--- src/rtl/sram_arbiter.sv ---
// sram_arbiter: round-robin arbiter running uninterruptible bursts from two requesters on one SRAM macro
module sram_arbiter (
  input  logic        ACLK,
  input  logic        ARESET,
  input  logic        REQ_M0,
  input  logic        WE_M0,
  input  logic [31:0] ADDR_M0,
  input  logic [3:0]  LEN_M0,
  input  logic [31:0] WDATA_M0,
  input  logic [3:0]  WSTRB_M0,
  output logic        GNT_M0,
  output logic        WREADY_M0,
  output logic        RVALID_M0,
  output logic [31:0] RDATA_M0,
  output logic        DONE_M0,
  input  logic        REQ_M1,
  input  logic        WE_M1,
  input  logic [31:0] ADDR_M1,
  input  logic [3:0]  LEN_M1,
  input  logic [31:0] WDATA_M1,
  input  logic [3:0]  WSTRB_M1,
  output logic        GNT_M1,
  output logic        WREADY_M1,
  output logic        RVALID_M1,
  output logic [31:0] RDATA_M1,
  output logic        DONE_M1,
  output logic [13:0] SRAM_A,
  output logic [31:0] SRAM_DI,
  input  logic [31:0] SRAM_DO,
  output logic [3:0]  SRAM_WEB,
  output logic        SRAM_OE,
  output logic        SRAM_CS
);
  localparam logic [1:0] IDLE = 2'd0, BURST = 2'd1, DRAIN = 2'd2;
  logic [1:0] state;
  logic owner, ptr, we;
  logic [13:0] base;
  logic [3:0] len, cnt;
  logic idle, burst, drain, pick1, wr, rvalid, done;
  logic unused_addr;
  assign idle = state == IDLE;
  assign burst = state == BURST;
  assign drain = state == DRAIN;
  assign pick1 = REQ_M1 & (~REQ_M0 | ptr);
  assign GNT_M0 = idle & REQ_M0 & ~pick1;
  assign GNT_M1 = idle & pick1;
  always_ff @(posedge ACLK)
    if (ARESET) begin
      state <= IDLE;
      owner <= 1'b0;
      ptr <= 1'b0;
      we <= 1'b0;
      base <= 14'd0;
      len <= 4'd0;
      cnt <= 4'd0;
    end else if (idle) begin
      if (REQ_M0 | REQ_M1) begin
        state <= BURST;
        owner <= pick1;
        ptr <= ~pick1;
        we <= pick1 ? WE_M1 : WE_M0;
        base <= pick1 ? ADDR_M1[15:2] : ADDR_M0[15:2];
        len <= pick1 ? LEN_M1 : LEN_M0;
        cnt <= 4'd0;
      end
    end else if (burst) begin
      cnt <= cnt + 4'd1;
      if (cnt == len) state <= we ? IDLE : DRAIN;
    end else state <= IDLE;
  assign wr = burst & we;
  assign rvalid = drain | (burst & ~we & (cnt != 4'd0));
  assign done = drain | (wr & (cnt == len));
  assign WREADY_M0 = wr & ~owner;
  assign WREADY_M1 = wr & owner;
  assign RVALID_M0 = rvalid & ~owner;
  assign RVALID_M1 = rvalid & owner;
  assign RDATA_M0 = RVALID_M0 ? SRAM_DO : 32'd0;
  assign RDATA_M1 = RVALID_M1 ? SRAM_DO : 32'd0;
  assign DONE_M0 = done & ~owner;
  assign DONE_M1 = done & owner;
  assign SRAM_CS = burst | drain;
  assign SRAM_OE = drain | (burst & ~we);
  assign SRAM_WEB = wr ? ~(owner ? WSTRB_M1 : WSTRB_M0) : 4'hF;
  assign SRAM_DI = wr ? (owner ? WDATA_M1 : WDATA_M0) : 32'd0;
  assign SRAM_A = SRAM_CS ? base + {10'd0, drain ? len : cnt} : 14'd0;
  assign unused_addr = ^{ADDR_M0[31:16], ADDR_M0[1:0], ADDR_M1[31:16], ADDR_M1[1:0]};
endmodule

--- config.mk ---
export PLATFORM = asap7
export DESIGN_NAME = sram_arbiter
export DESIGN_NICKNAME = d
export VERILOG_FILES = /design/src/rtl/sram_arbiter.sv
export SDC_FILE = /design/constraint.sdc
export NUM_CORES = 1
export LEC_CHECK = 0
export ABC_CLOCK_PERIOD_IN_PS = 430
export BUFFER_PORTS_ARGS = -buffer_cell BUFx2_ASAP7_75t_R
export CORE_ASPECT_RATIO = 1.2
export CORE_MARGIN = 1
export CORE_UTILIZATION = 41
export CORNER = TC
export DETAILED_ROUTE_END_ITERATION = 12
export PLACE_DENSITY = 0.84
export SYNTH_ARGS = -nofsm -noshare
export SYNTH_HDL_FRONTEND = slang
export SYNTH_SLANG_ARGS = --single-unit
--- constraint.sdc ---
# times in ps, capacitances in fF
create_clock -name ACLK -period 430 [get_ports ACLK]
set_clock_uncertainty 20 [all_clocks]
set_input_delay 43 -clock ACLK [delete_from_list [all_inputs] [get_ports ACLK]]
set_output_delay 43 -clock ACLK [all_outputs]
set_load 5 [all_outputs]
Word-level counts from Yosys, hierarchy flattened
Index checks and enable logic that the tools add are counted.
{ "classes": {"add_sub_neg": 2, "mul": 0, "div": 0, "n_lt_le_gt_ge": 0, "n_eq_ne": 5, "shift": 0, "n_mux": 19, "n_bitwise": 25, "n_reduce_logical": 6} }
{ "ops": {"columns": ["operator", "count"], "rows": [
  ["2-to-1 mux 32 bit", 4],
  ["2-to-1 mux 14 bit", 2],
  ["2-to-1 mux 4 bit", 7],
  ["adder 14 x 4 -> 14 bit", 1],
  ["bitwise AND 1 bit", 14],
  ["2-to-1 mux 2 bit", 5],
  ["OR 1 bit", 6],
  ["AND reduction 2 bit", 3],
  ["adder 4 x 1 -> 4 bit (second input constant)", 1],
  ["== test 4 bit", 1],
  ["NOT 1 bit", 4],
  ["NOT 4 bit", 1],
  ["nonzero test 4 bit", 1],
  ["!= test 3 x 2 -> 1 bit (second input constant)", 1],
  ["== test 2 x 1 -> 1 bit (second input constant)", 1],
  ["== test 2 bit (second input constant)", 1],
  ["zero test 2 bit", 1],
  ["!= test 2 x 1 -> 1 bit (second input constant)", 1],
  ["nonzero test 2 bit", 1],
  ["2-to-1 mux 1 bit", 1]
]} }
{ "totals": {"register_bits": 27, "latch_bits": 0, "ram_bits": 0, "mem_bits_ro": 0, "word_cells": 64, "n_memories": 0} }

Longest topological paths before layout
Gate-level depths: netlist of the first run.
{ "logic_depth": {"word_depth": 6, "ltp_mapped": 11, "ltp_nobuf": 10} }

Worst setup path after synthesis of the first run
Ideal clock, no wire load.
{ "synth_path": {"path_type": "reg-to-output", "start": "register state[0]", "end": "output SRAM_A[13]", "arrival_time_ps": 355.7, "t_required_ps": 367.0, "setup_slack_ps": 11.3, "stages_incl_launch_ff": 11, "n_path_buf": 1, "path_cell_list": "DFFHQNx1 BUFx2 NAND2x1 AO21x1 INVx1 FAx1 OR5x1 AO31x2 OR4x1 XOR2x2 AND2x4"} }
{ "synth_via": {"elab_chain_cells": 4} }
{ "synth_rtl": {"columns": ["element", "line_no", "source"], "rows": [
  ["from (decl)", "35", "logic [1:0] state;"],
  ["from (signal assigned)", "68", "if (cnt == len) state <= we ? IDLE : DRAIN;"],
  ["== test 2 bit", "43", "assign drain = state == DRAIN;"],
  ["2-to-1 mux 4 bit", "85", "assign SRAM_A = SRAM_CS ? base + {10'd0, drain ? len : cnt} : 14'd0;"],
  ["adder 14 x 4 -> 14 bit", "85", null],
  ["2-to-1 mux 14 bit (*)", "85", null],
  ["to (decl)", "27", "output logic [13:0] SRAM_A,"]
]} }
Every way passes the cells marked *; elsewhere a longest branch is shown, timed or not.

Worst setup path after layout of the first run
{ "layout_path": {"start": "register state[1]", "end": "output SRAM_A[13]"} }
Same word-level chain as after synthesis.

==> summary by stage, run 1 <==
Worst setup path
The destination of the worst register-to-register timing path is we. The start-to-end type of the worst setup path is reg2out. STA puts the critical path data required time at approximately 370 ps.

The startpoint identified for the worst register-to-register timing path is state[1]. The kind of start point of the critical path is a register. The setup slack on the worst flop-to-flop path is 105 ps.

The number of cells on the worst reg-to-reg path is 6. Of all nets on the critical path, the largest fanout is 4. The arrival time of the worst setup path is ~420 ps. STA classifies the critical path endpoint as an output port.

Status
The flow ran to the end, but the final reports show violations. The final reports fail on negative setup slack.

Floorplan
The die height is approximately 14 um. In this run the horizontal extent of the chip is ~12 um. 306 I/O pins were placed. The initial utilization of the core area, before any placement, comes to a little over two fifths. The core region is 109 sq um. After floorplanning, the core was divided into 42 placement rows. The die covers roughly 160 sq um.

STA
The worst pin sits at a relative slew slack of 46.0%. The number of pins exceeding their max-slew limit in the final report came to 0. Timing would allow up to ~2100 MHz.

Across all hold checks on the routed design, the worst slack comes to roughly 10 ps. The number of hold violations in the final report is 0. After layout, the worst setup slack is -56.0 ps. The final count of negative-setup-slack endpoints is 10. The worst path uses 113% of the clock period. After layout, the minimum clock period comes to between 400 and 500 ps.

The actual transition at the worst max-transition pin is 173 ps. Setup repair after global routing could not meet its margin everywhere.

Detailed routing
The count of TritonRoute iterations in the first routing pass is 3. For this block, the initial DRC count from the detailed router was approximately 130. The number of vias after detailed routing is just over 5000. Summed over all nets, wire length on M3 after detailed routing comes to about 800 um. The total length of routed M4 wires is approximately 230 um. The number of routed nets with antenna violations is 0. After detailed routing, the total wire length is around 1600 um. Dividing the detail-routed wire length by the instance count gives between 2 and 2.5 um. The post-route DRC violation count is 0.

The average via count per standard cell is between 6 and 7. The routed length on M2 is around 500 um.

Clocking
In this run, CTS created clock tree buffers numbering 3. The depth of the CTS H-tree is 1. The tree is rooted in a BUFx4_ASAP7_75t_R. The buffer levels on the longest clock path is 2. The CTS tree is built.

The clock drives 27 sinks. The clock latency on the worst-skew pair is roughly 55 ps. The clock-pin slew reported for the worst setup and hold paths after clock tree synthesis is 29 ps.

Placed design
The standard cell area after detailed placement is ~67 sq um. The sum of net half-perimeters after detailed placement is 1310 um. Routability-driven placement finished with a final weighted congestion of 0.561. Port buffering added roughly 270 buffers.

Yosys
The number of nets in the synthesized netlist is between 600 and 700. The distinct cell type count after synthesis is 30. Summing the sequential cell areas from Yosys gives roughly 17% of the chip area. The cell count after synthesis came out at ~440. The synthesized design spends more area on one cell type than any other, namely AND2x2_ASAP7_75t_R. By area the synthesized netlist is led by AND2x2_ASAP7_75t_R (32%), DFFHQNx1_ASAP7_75t_R (17%), AO21x1_ASAP7_75t_R (12%). AND2x2_ASAP7_75t_R is the most common cell in the netlist. The post-synth design cell area is roughly 46 sq um. The synthesis warning total is 1.

The mean area per synthesized cell is 0.105 sq um. The synthesized design contains 27 register bits. The primary flip-flop cell chosen by synthesis mapping is DFFHQNx1_ASAP7_75t_R.

The top cell type by area accounts for about a third of the synthesized area. Counting flops with an async set or reset pin after synthesis yields a share of 0%. After synthesis, the most frequently instantiated cells are AND2x2_ASAP7_75t_R (169), AO21x1_ASAP7_75t_R (63), BUFx2_ASAP7_75t_R (31), DFFHQNx1_ASAP7_75t_R (27).

Power
In this run the power density over the cells is 4950 nW/um^2. For this design the static power due to leakage is 0.0782 uW. IR analysis of the VDD net gives a maximum drop of 2.17 mV.

Worst hold path
The hold-critical path endpoint is base[8]. The class of the tightest hold or removal check is in2reg. The worst min-delay path startpoint is ADDR_M1[10]. The number of instances on the worst hold path is 3.

Global routing
The wire length of the first global-routing pass is 2400 um. For this run, the total global-route usage over all layers was measured as 11.7%. The number of global-route vias before repair was 4940. The maximum number of pins on one net before global-route repair is 40. The sum of overflow across all layers after global routing is 0.

Final layout
The area of all placed cells without fillers is about 70 sq um. The count of inserted antenna diode cells is 0. The fraction of the core area covered by cells at the end of the flow is between 60% and 70%.

The area growth from synthesis to layout is 52.5%. Of the cells placed in the final design, the portion with a size suffix greater than 1 is 74.3%. The number of nets in the final layout is roughly 900.

Flow run
The number of max-cap violations is 0.
final cells by class:
| cell class | count | area [sq um] |
|---|---|---|
| multi-input combinational | 361 | 35.2 |
| tap | 84 | 2.45 |
| inverter | 24 | 1.14 |
| fill | 559 | 39.0 |
| timing repair buffer | 297 | 22.8 |
| sequential | 27 | 7.87 |
| clock buffer | 4 | 0.510 |
how the worst max path moves through the flow:
stage | depth (start not counted) | end | start | slack [ps]
3_3_place_gp | 11 | SRAM_A[13] | state[0] | 3
6_report | 11 | SRAM_A[13] | state[1] | -56
5_1_grt | 12 | SRAM_A[6] | state[1] | -65
2_1_floorplan | 10 | SRAM_A[13] | state[0] | 11
3_5_place_dp | 11 | SRAM_A[13] | state[0] | -0.9
4_1_cts | 11 | SRAM_A[13] | state[0] | -64
metrics by stage:
step	setup TNS (ps)	total power, uW	setup WS, ps	cells
final	-308	347	-56.0	797
after global routing	-396	357	-64.9	797
after CTS	-399	346	-63.8	797
after detailed placement	-0.938	295	-0.938	779
after global placement	0	292	3.09	779
after floorplan	0	243	11.3	438
worst max-delay path, stage by stage, from the launching register on:
cell,delay [ps]
DFFHQNx1_ASAP7_75t_R,73
INVx4_ASAP7_75t_R,16
AND3x1_ASAP7_75t_R,22
AO21x1_ASAP7_75t_R,28
INVx2_ASAP7_75t_R,13
FAx1_ASAP7_75t_R,22
OR5x1_ASAP7_75t_R,48
AO31x2_ASAP7_75t_R,27
OR4x1_ASAP7_75t_R,44
XOR2x2_ASAP7_75t_R,36
AND2x4_ASAP7_75t_R,19
BUFx6f_ASAP7_75t_R,18
report_power, final:
part / switching [uW] / internal [uW] / total [uW] / leakage [uW]
Combinational: 101 / 103 / 203 / 0.0714
Sequential: 11.1 / 87.4 / 98.5 / 0.00608
Clock: 22.3 / 22.5 / 44.8 / 0.000665
Total: 134 / 213 / 347 / 0.0782
repair_timing:
item	in CTS	in global routing
endpoints found under the setup margin	74	19
cloned	7	0
hold buffers	3	0
hold endpoints to repair	4	0
gates resized for setup	31	2
setup buffers	4	1
pin swaps	14	10
cells by family (layout without fill, tap and decap cells):
family          count (synthesis)  count (layout)  share of synthesized area (%)
compound gates                105             112                           23.8
xor+xnor                       16              16                           5.69
fa+ha+maj                       2               2                          0.731
buf+inv                        57             325                           7.98
flops                          27              27                           17.2
simple gates                  231             231                           44.6
metal layers:
metal | vias up | global-route usage, % | share of wire (%)
M3 | 440 | 25.3 | 48
M5 | 0 | 4.66 | 7.4
M7 | - | 0 | 0
M4 | 126 | 4.82 | 14
M2 | 2554 | 22.2 | 31
M1 | 2011 | - | -
M6 | 0 | 0 | 0
placed cells by master (no fill, tap or decap):
master	instances
OA21x2_ASAP7_75t_R	6
OR5x1_ASAP7_75t_R	2
INVx1_ASAP7_75t_R	20
XNOR2x2_ASAP7_75t_R	9
AO22x1_ASAP7_75t_R	1
AO222x2_ASAP7_75t_R	7
NAND2x1_ASAP7_75t_R	22
INVx2_ASAP7_75t_R	3
OR2x2_ASAP7_75t_R	3
FAx1_ASAP7_75t_R	1
AND2x4_ASAP7_75t_R	2
BUFx3_ASAP7_75t_R	24
XOR2x2_ASAP7_75t_R	4
BUFx2_ASAP7_75t_R	262
AO21x1_ASAP7_75t_R	63
AND4x1_ASAP7_75t_R	5
DFFHQNx1_ASAP7_75t_R	27
AOI21x1_ASAP7_75t_R	7
OR4x1_ASAP7_75t_R	6
BUFx6f_ASAP7_75t_R	10
AOI211x1_ASAP7_75t_R	1
BUFx4f_ASAP7_75t_R	1
XNOR2x1_ASAP7_75t_R	3
OAI21x1_ASAP7_75t_R	2
MAJx2_ASAP7_75t_R	1
INVx4_ASAP7_75t_R	1
OR3x1_ASAP7_75t_R	9
AND3x1_ASAP7_75t_R	7
BUFx10_ASAP7_75t_R	1
AO31x2_ASAP7_75t_R	1
OA211x2_ASAP7_75t_R	24
AND2x2_ASAP7_75t_R	168
NOR2x1_ASAP7_75t_R	7
BUFx4_ASAP7_75t_R	3
sequential cells by signal, summed over array words and instances, names as in the netlist:
signal	cells
cnt	4
ptr	1
state	2
len	4
we	1
owner	1
base	14
Note: power is estimated with default switching activity, not from simulation.
==> inputs of run 2 (changes only) <==
Settings changed: BUFFER_PORTS_ARGS -buffer_cell BUFx2_ASAP7_75t_R to default, CORE_UTILIZATION 41 to 45, DONT_BUFFER_PORTS from default to 1, PLACE_DENSITY 0.84 to 0.63, RECOVER_POWER from default to 100, SKIP_LAST_GASP from default to 1.
==> run 2 against run 1 <==
The flow finishes with violations (negative hold slack, negative setup slack). Fmax rose by 1.4%. Count of clock-buffer cells in the layout did not move. Register-to-register slack got worse by 20 ps. Sequential power fell by 0.8%. Die area fell by 7.5%. Non-clock buffer count fell by 242. Core utilization fell by 13 points. Clock power fell by 16%. Combinational power fell by 20%. Worst setup slack improved by 6.9 ps. Critical path depth fell by 1.
==> summary by stage, run 2 (same netlist as run 1, synthesis figures left out) <==
Status
The flow ran to the end, but the final reports show violations. The final reports fail on negative hold slack, negative setup slack.

Final layout
The layout filler cell count came to 570 (+2.0%). The number of nets in the final layout is 648 (-28%). The area growth from synthesis to layout is 10.4%. The register ranked first by flip-flop count is base. The number of flip-flops under the largest register name came to 14 (unchanged). The layout cell share with drive strength beyond 1 came to 60.8% (-14 points). The fraction of the core area covered by cells at the end of the flow came to 51.1% (-13 points). The leading cell type in the layout, fill and taps excluded is AND2x2_ASAP7_75t_R. The largest registers in the layout are base (14), cnt (4), len (4).

The library cells used most frequently in the layout, excluding fill and tap cells, are AND2x2_ASAP7_75t_R (164), AO21x1_ASAP7_75t_R (63), BUFx2_ASAP7_75t_R (41). The count of inserted antenna diode cells is 0 (unchanged).

Worst setup path
The end point of the critical path is SRAM_A[13]. The start-to-end type of the worst setup path is reg2out. The kind of start point of the critical path is a register. The setup slack on the worst flop-to-flop path was 85 ps (-20 ps). The arrival time of the worst setup path is 416 ps (-7 ps). The cell count of the worst reg-to-reg path is 6 (unchanged). The category of the worst setup path capture point is an output port. The worst path required time was 367 ps (about the same).

The endpoint identified for the worst register-to-register timing path is len[0]. In this run the critical register-to-register path is launched from state[1]. The maximum fanout along the worst path is 5 (+1). The critical path starts at state[0].

Clocking
The clock latency on the worst-skew pair is 55 ps (about the same). The number of CTS-inserted buffers is 3 (unchanged). The buffer cell driving the clock tree root is BUFx4_ASAP7_75t_R. The count of clock tree sinks is 27 (unchanged).

The clock-pin slew reported for the worst setup and hold paths after clock tree synthesis is 28 ps (about the same). The CTS tree is built. The buffer levels on the longest clock path is 2 (unchanged).

The depth of the CTS H-tree is 1 (unchanged).

Global routing
The number of global-route vias before repair came to 3732 (-24%). The maximum number of pins on one net before global-route repair is 40 (unchanged). The wire length of the first global-routing pass came to 1920 um (-20%). The sum of overflow across all layers after global routing was 0 (unchanged).

The combined global-route utilization of all metal layers is 10.5% (-1.3 points).

STA
Setup repair after global routing could not meet its margin everywhere. The number of pins exceeding their max-slew limit in the final report is 0 (unchanged). The actual transition at the worst max-transition pin was 141 ps (-31.6 ps).

The post-route clock period utilization came to 111% (-1.6 points). The highest attainable clock frequency is 2090 MHz (+1.4%). The relative slew slack is 55.9% (+9.9 points). The smallest setup slack after layout was -49.0 ps (+6.94 ps). The minimum hold slack was -0.457 ps (-10.8 ps). The number of hold violations in the final report is 1 (+1).

The final total negative setup slack is -201 ps (+107 ps). The final count of negative-setup-slack endpoints is 7 (-3). The minimum clock period after layout is 479 ps (-6.94 ps).

Floorplan
The number of placement rows came to 40 (-4.8%). The full die area is 146 sq um (-7.5%). The die height came to 13.1 um (-3.9%). The core area is 99.1 sq um (-9.0%). The count of pins on the block boundary was 306 (unchanged). The width of the die is 11.2 um (-3.8%). The initial core utilization is 46.3% (+4.2 points).

Detailed routing
The number of routed nets with antenna violations is 0 (unchanged). The number of vias after detailed routing is 3938 (-23%). The final routed wire length divided by cell count is 2.51 um (+22%). The count of TritonRoute iterations in the first routing pass came to 3 (unchanged). The wire length reported by the detailed router came to 1370 um (-17%). The average via count per standard cell is 7.24 (+12%).

The post-route DRC violation count is 0 (unchanged). The number of violations reported at the end of detailed-routing iteration 0 is 97 (-24%).

Power
The ratio of total power to cell area is 5890 nW/um^2 (+19%). The static leakage is 0.0510 uW (-35%). The peak ir drop on the vdd network came to 2.05 mV (-5.9%). The overall power after layout is 298 uW (-14%).

Placed design
The sum of net half-perimeters after detailed placement is 1140 um (-13%). The weighted congestion at the end of routability-driven global placement was 0.584 (+4.1%). The number of input and output port buffers inserted is 0 (-100%).

Worst hold path
In this run the most critical hold path is launched from ARESET. The min-delay analysis places its worst path in the category in2reg.

Flow run
The number of max-cap violations is 0 (unchanged).
run 2: changes by cell type in the layout (fill, tap and decap cells not counted), moves of 4 or more:
cell	change
BUFx3_ASAP7_75t_R	-9
AND2x4_ASAP7_75t_R	+4
BUFx6f_ASAP7_75t_R	-10
OA211x2_ASAP7_75t_R	-7
BUFx2_ASAP7_75t_R	-221
AND2x2_ASAP7_75t_R	-4
run 2: per-layer routing:
layer | GRT usage [%] | up-vias | wire length, um
M7 | 0 | - | 0
M6 | 0 | 0 | 0
M5 | 4.54 | 0 | 107
M4 | 7.91 | 130 | 277
M3 | 19.3 | 372 | 561
M2 | 20.0 | 1943 | 421
M1 | - | 1493 | -
run 2: worst max-delay path, stage by stage, from the launching register on:
cell,delay [ps]
DFFHQNx1_ASAP7_75t_R,65
BUFx3_ASAP7_75t_R,28
AO21x1_ASAP7_75t_R,21
AO21x1_ASAP7_75t_R,23
INVx1_ASAP7_75t_R,14
FAx1_ASAP7_75t_R,23
OR5x1_ASAP7_75t_R,49
AO31x2_ASAP7_75t_R,29
OR4x1_ASAP7_75t_R,44
XOR2x2_ASAP7_75t_R,37
AND2x4_ASAP7_75t_R,23
run 2: final cells by class:
class	count	area [sq um]	area share [%]
tap	80	2.33	4.61
multi-input combinational	354	34.7	68.5
clock buffer	4	0.379	0.748
sequential	27	7.87	15.5
inverter	24	1.12	2.22
timing repair buffer	55	4.23	8.35
run 2: how the worst min path moves through the flow:
| stage | to | cells past startpoint | slack, ps |
|---|---|---|---|
| 3_3_place_gp | cnt[1] | 1 | 19 |
| 6_report | cnt[0] | 3 | -0.5 |
| 4_1_cts | cnt[0] | 3 | 0.1 |
| 2_1_floorplan | cnt[1] | 2 | 43 |
| 3_5_place_dp | cnt[1] | 1 | 19 |
| 5_1_grt | state[0] | 3 | 2 |
run 2: repair_timing:
| item | in CTS | in global routing |
|---|---|---|
| hold buffers | 30 | 0 |
| setup buffers | 6 | 1 |
| resized for setup | 4 | 5 |
| endpoints found under the hold margin | 23 | 0 |
| endpoints found under the setup margin | 9 | 10 |
| pin swaps | 4 | 2 |
run 2: metrics by stage:
step / setup WS (ps) / cells / instance area (sq um)
final: -49.0 / 544 / 50.7
after CTS: -46.5 / 543 / 50.6
after detailed placement: 11.4 / 503 / 47.2
after global routing: -56.7 / 544 / 50.7
after floorplan: 11.3 / 438 / 45.9
after global placement: 14.6 / 503 / 47.2
run 2: power by group:
part | switching (uW) | leakage (uW) | internal (uW)
registers | 10.3 | 0.00608 | 87.4
logic | 88.2 | 0.0445 | 74.7
clock network | 22.6 | 0.000426 | 15.1
total | 121 | 0.0510 | 177
==> inputs of run 3 (changes only) <==
Settings changed: CTS_BUF_LIST from default to BUFx8_ASAP7_75t_R, RECOVER_POWER 100 to default.
==> run 3 against run 2 <==
The run ends with negative setup slack unresolved. Count of clock-buffer cells in the layout down 1. Die area unchanged. Critical path depth unchanged. Non-clock buffer count down 28. Total power up 1.1%. Combinational power down 4%. Worst setup slack better by 11 ps. Highest routed layer unchanged.
==> summary by stage, run 3 (same netlist as run 1, synthesis figures left out) <==
Detailed routing
The post-route DRC violation count is 0 (unchanged). The routed length on M2 is 416 um (-1.2%). The final routed wire length divided by cell count is 2.59 um (+3.2%). The average via count per standard cell is 7.31 (+1.0%).

The number of vias after detailed routing came to 3774 (-4.2%). The number of violations reported at the end of detailed-routing iteration 0 came to 80 (-18%). The M3 layer wire length in the routed design is 545 um (-2.9%). The total length of routed M4 wires is 273 um (-1.4%). The number of routed nets with antenna violations is 0 (unchanged). The wire length reported by the detailed router is 1340 um (-2.1%).

The count of TritonRoute iterations in the first routing pass came to 4 (+1).

STA
The number of hold violations in the final report is 0 (-1). The final total negative setup slack is -134 ps (+67.2 ps). The smallest setup slack after layout was -38.2 ps (+10.8 ps). The highest attainable clock frequency was 2140 MHz (+2.3%). The number of pins exceeding their max-slew limit in the final report was 0 (unchanged). The post-route clock period utilization is 109% (-2.5 points). The relative slew slack is 48.9% (-7.0 points). The minimum clock period after layout is 468 ps (-10.8 ps). Setup repair after global routing could not meet its margin everywhere. The final count of negative-setup-slack endpoints is 6 (-1).

The actual transition at the worst max-transition pin is 164 ps (+22.5 ps).

Worst setup path
The setup slack on the worst flop-to-flop path was 103 ps (+18 ps). The start-to-end type of the worst setup path is reg2out. The worst path required time was 367 ps (about the same). The arrival time of the worst setup path is 405 ps (-11 ps). The worst setup path is captured at an output port. In this run the critical register-to-register path is captured at len[2]. The worst setup path is launched from a register.

The worst register-to-register path begins at state[1]. The maximum fanout along the worst path was 5 (unchanged). The cell count of the worst reg-to-reg path came to 6 (unchanged).

Status
The run finished, with violations left. The final reports fail on negative setup slack.

Clocking
The buffer levels on the longest clock path is 2 (unchanged). The depth of the CTS H-tree is 1 (unchanged). The clock-pin slew reported for the worst setup and hold paths after clock tree synthesis is 21 ps (-8 ps).

TritonCTS built the clock tree. The clock latency on the worst-skew pair was 47 ps (-8 ps). The buffer cell driving the clock tree root is BUFx8_ASAP7_75t_R. The count of clock tree sinks is 27 (unchanged).

The number of CTS-inserted buffers is 3 (unchanged).

Final layout
In the final layout, the registers with the most flip-flops are base (14), cnt (4), len (4). The number of flip-flops under the largest register name is 14 (unchanged). The fraction of the core area covered by cells at the end of the flow is 49.2% (-1.9 points).

The final non-filler cell total is 516 (-5.1%). The leading cell type in the layout, fill and taps excluded is AND2x2_ASAP7_75t_R. Compared with the post-synthesis result, the final layout area differs by 6.36%. The number of nets in the final layout came to 620 (-4.3%). The register ranked first by flip-flop count is base. In the layout the commonest cells are AND2x2_ASAP7_75t_R (165), AO21x1_ASAP7_75t_R (63), DFFHQNx1_ASAP7_75t_R (27). The layout cell share with drive strength beyond 1 was 57.6% (-3.2 points). The area of all placed cells without fillers came to 48.8 sq um (-3.7%). The count of inserted antenna diode cells is 0 (unchanged).

Worst hold path
The class of the tightest hold or removal check is in2reg. The worst hold path terminates at base[6]. The worst min-delay path startpoint is ADDR_M1[8].

The number of instances on the worst hold path is 2 (-1).

Global routing
The wire length of the first global-routing pass is 1870 um (-2.8%). The maximum number of pins on one net before global-route repair is 40 (unchanged). The number of global-route vias before repair came to 3557 (-4.7%). The sum of overflow across all layers after global routing was 0 (unchanged).

The combined global-route utilization of all metal layers is 10.2% (-0.28 points).

Floorplan
The full die area was 146 sq um (unchanged). The number of placement rows came to 40 (unchanged). The initial core utilization came to 46.3% (unchanged). The count of pins on the block boundary is 306 (unchanged).

The width of the die was 11.2 um (unchanged). The die height came to 13.1 um (unchanged). The core area is 99.1 sq um (unchanged).

Power
The static leakage is 0.0495 uW (-2.9%). The peak ir drop on the vdd network came to 2.15 mV (+5.2%). The ratio of total power to cell area is 6180 nW/um^2 (+5.0%).

Placed design
The cell count after placement is 503 (unchanged). The number of input and output port buffers inserted is 0 (unchanged). The sum of net half-perimeters after detailed placement is 1140 um (unchanged).

The weighted congestion at the end of routability-driven global placement is 0.584 (unchanged). The standard cell area after detailed placement is 47.2 sq um (unchanged).

Flow run
The number of max-cap violations came to 0 (unchanged).
-- run 3: routing by layer --
layer,GRT usage [%],share of wire (%),up-vias
M5,4.05,7.7,0
M3,18.6,41,352
M7,0,0,-
M4,8.02,20,122
M1,-,-,1438
M2,19.8,31,1862
M6,0,0,0
-- run 3: layout make-up --
class	instances	area, sq um
Tap cell	80	2.33
Sequential cell	27	7.87
Clock buffer	3	0.525
Fill cell	570	50.3
Inverter	24	1.12
Multi-Input combinational cell	354	34.6
Clock inverter	1	0.0437
Timing Repair Buffer	27	2.32
-- run 3: metrics by stage --
| stage | total power (uW) | hold slack (ps) | setup WS (ps) |
|---|---|---|---|
| global placement | 253 | 18.7 | 14.6 |
| detailed placement | 254 | 19.1 | 11.4 |
| finish | 302 | 3.13 | -38.2 |
| CTS | 301 | 4.76 | -34.7 |
| global route | 311 | 2.55 | -45.7 |
| floorplan | 243 | 42.9 | 11.3 |
-- run 3: worst max-delay path: stages (launching register included) --
cell                  delay [ps]
DFFHQNx1_ASAP7_75t_R          62
BUFx3_ASAP7_75t_R             29
AO21x1_ASAP7_75t_R            22
AO21x1_ASAP7_75t_R            24
INVx1_ASAP7_75t_R             15
FAx1_ASAP7_75t_R              24
OR5x1_ASAP7_75t_R             49
AO31x2_ASAP7_75t_R            29
OR4x1_ASAP7_75t_R             44
XOR2x2_ASAP7_75t_R            37
AND2x4_ASAP7_75t_R            23
-- run 3: worst max-delay path by stage --
stage,startpoint,endpoint,slack (ps),cells after the start
floorplan,state[0],SRAM_A[13],11,10
global placement,state[0],SRAM_A[13],15,10
detailed placement,state[0],SRAM_A[13],11,10
CTS,state[0],SRAM_A[13],-35,10
global route,state[0],SRAM_A[13],-46,10
finish,state[0],SRAM_A[13],-38,10
-- run 3: report_power, final --
group | switching (uW) | internal (uW) | total, uW
clock | 23.3 | 24.4 | 47.7
combinational | 85.9 | 70.1 | 156
sequential | 10.3 | 87.7 | 98.0
total | 119 | 182 | 302
-- run 3: timing repair --
| item | in CTS | in global routing |
|---|---|---|
| hold endpoints to repair | 4 | 0 |
| pin swaps | 2 | 2 |
| setup endpoints to repair | 5 | 8 |
| resized for setup | 2 | 3 |
| setup buffers | 4 | 2 |
| hold buffers | 3 | 0 |
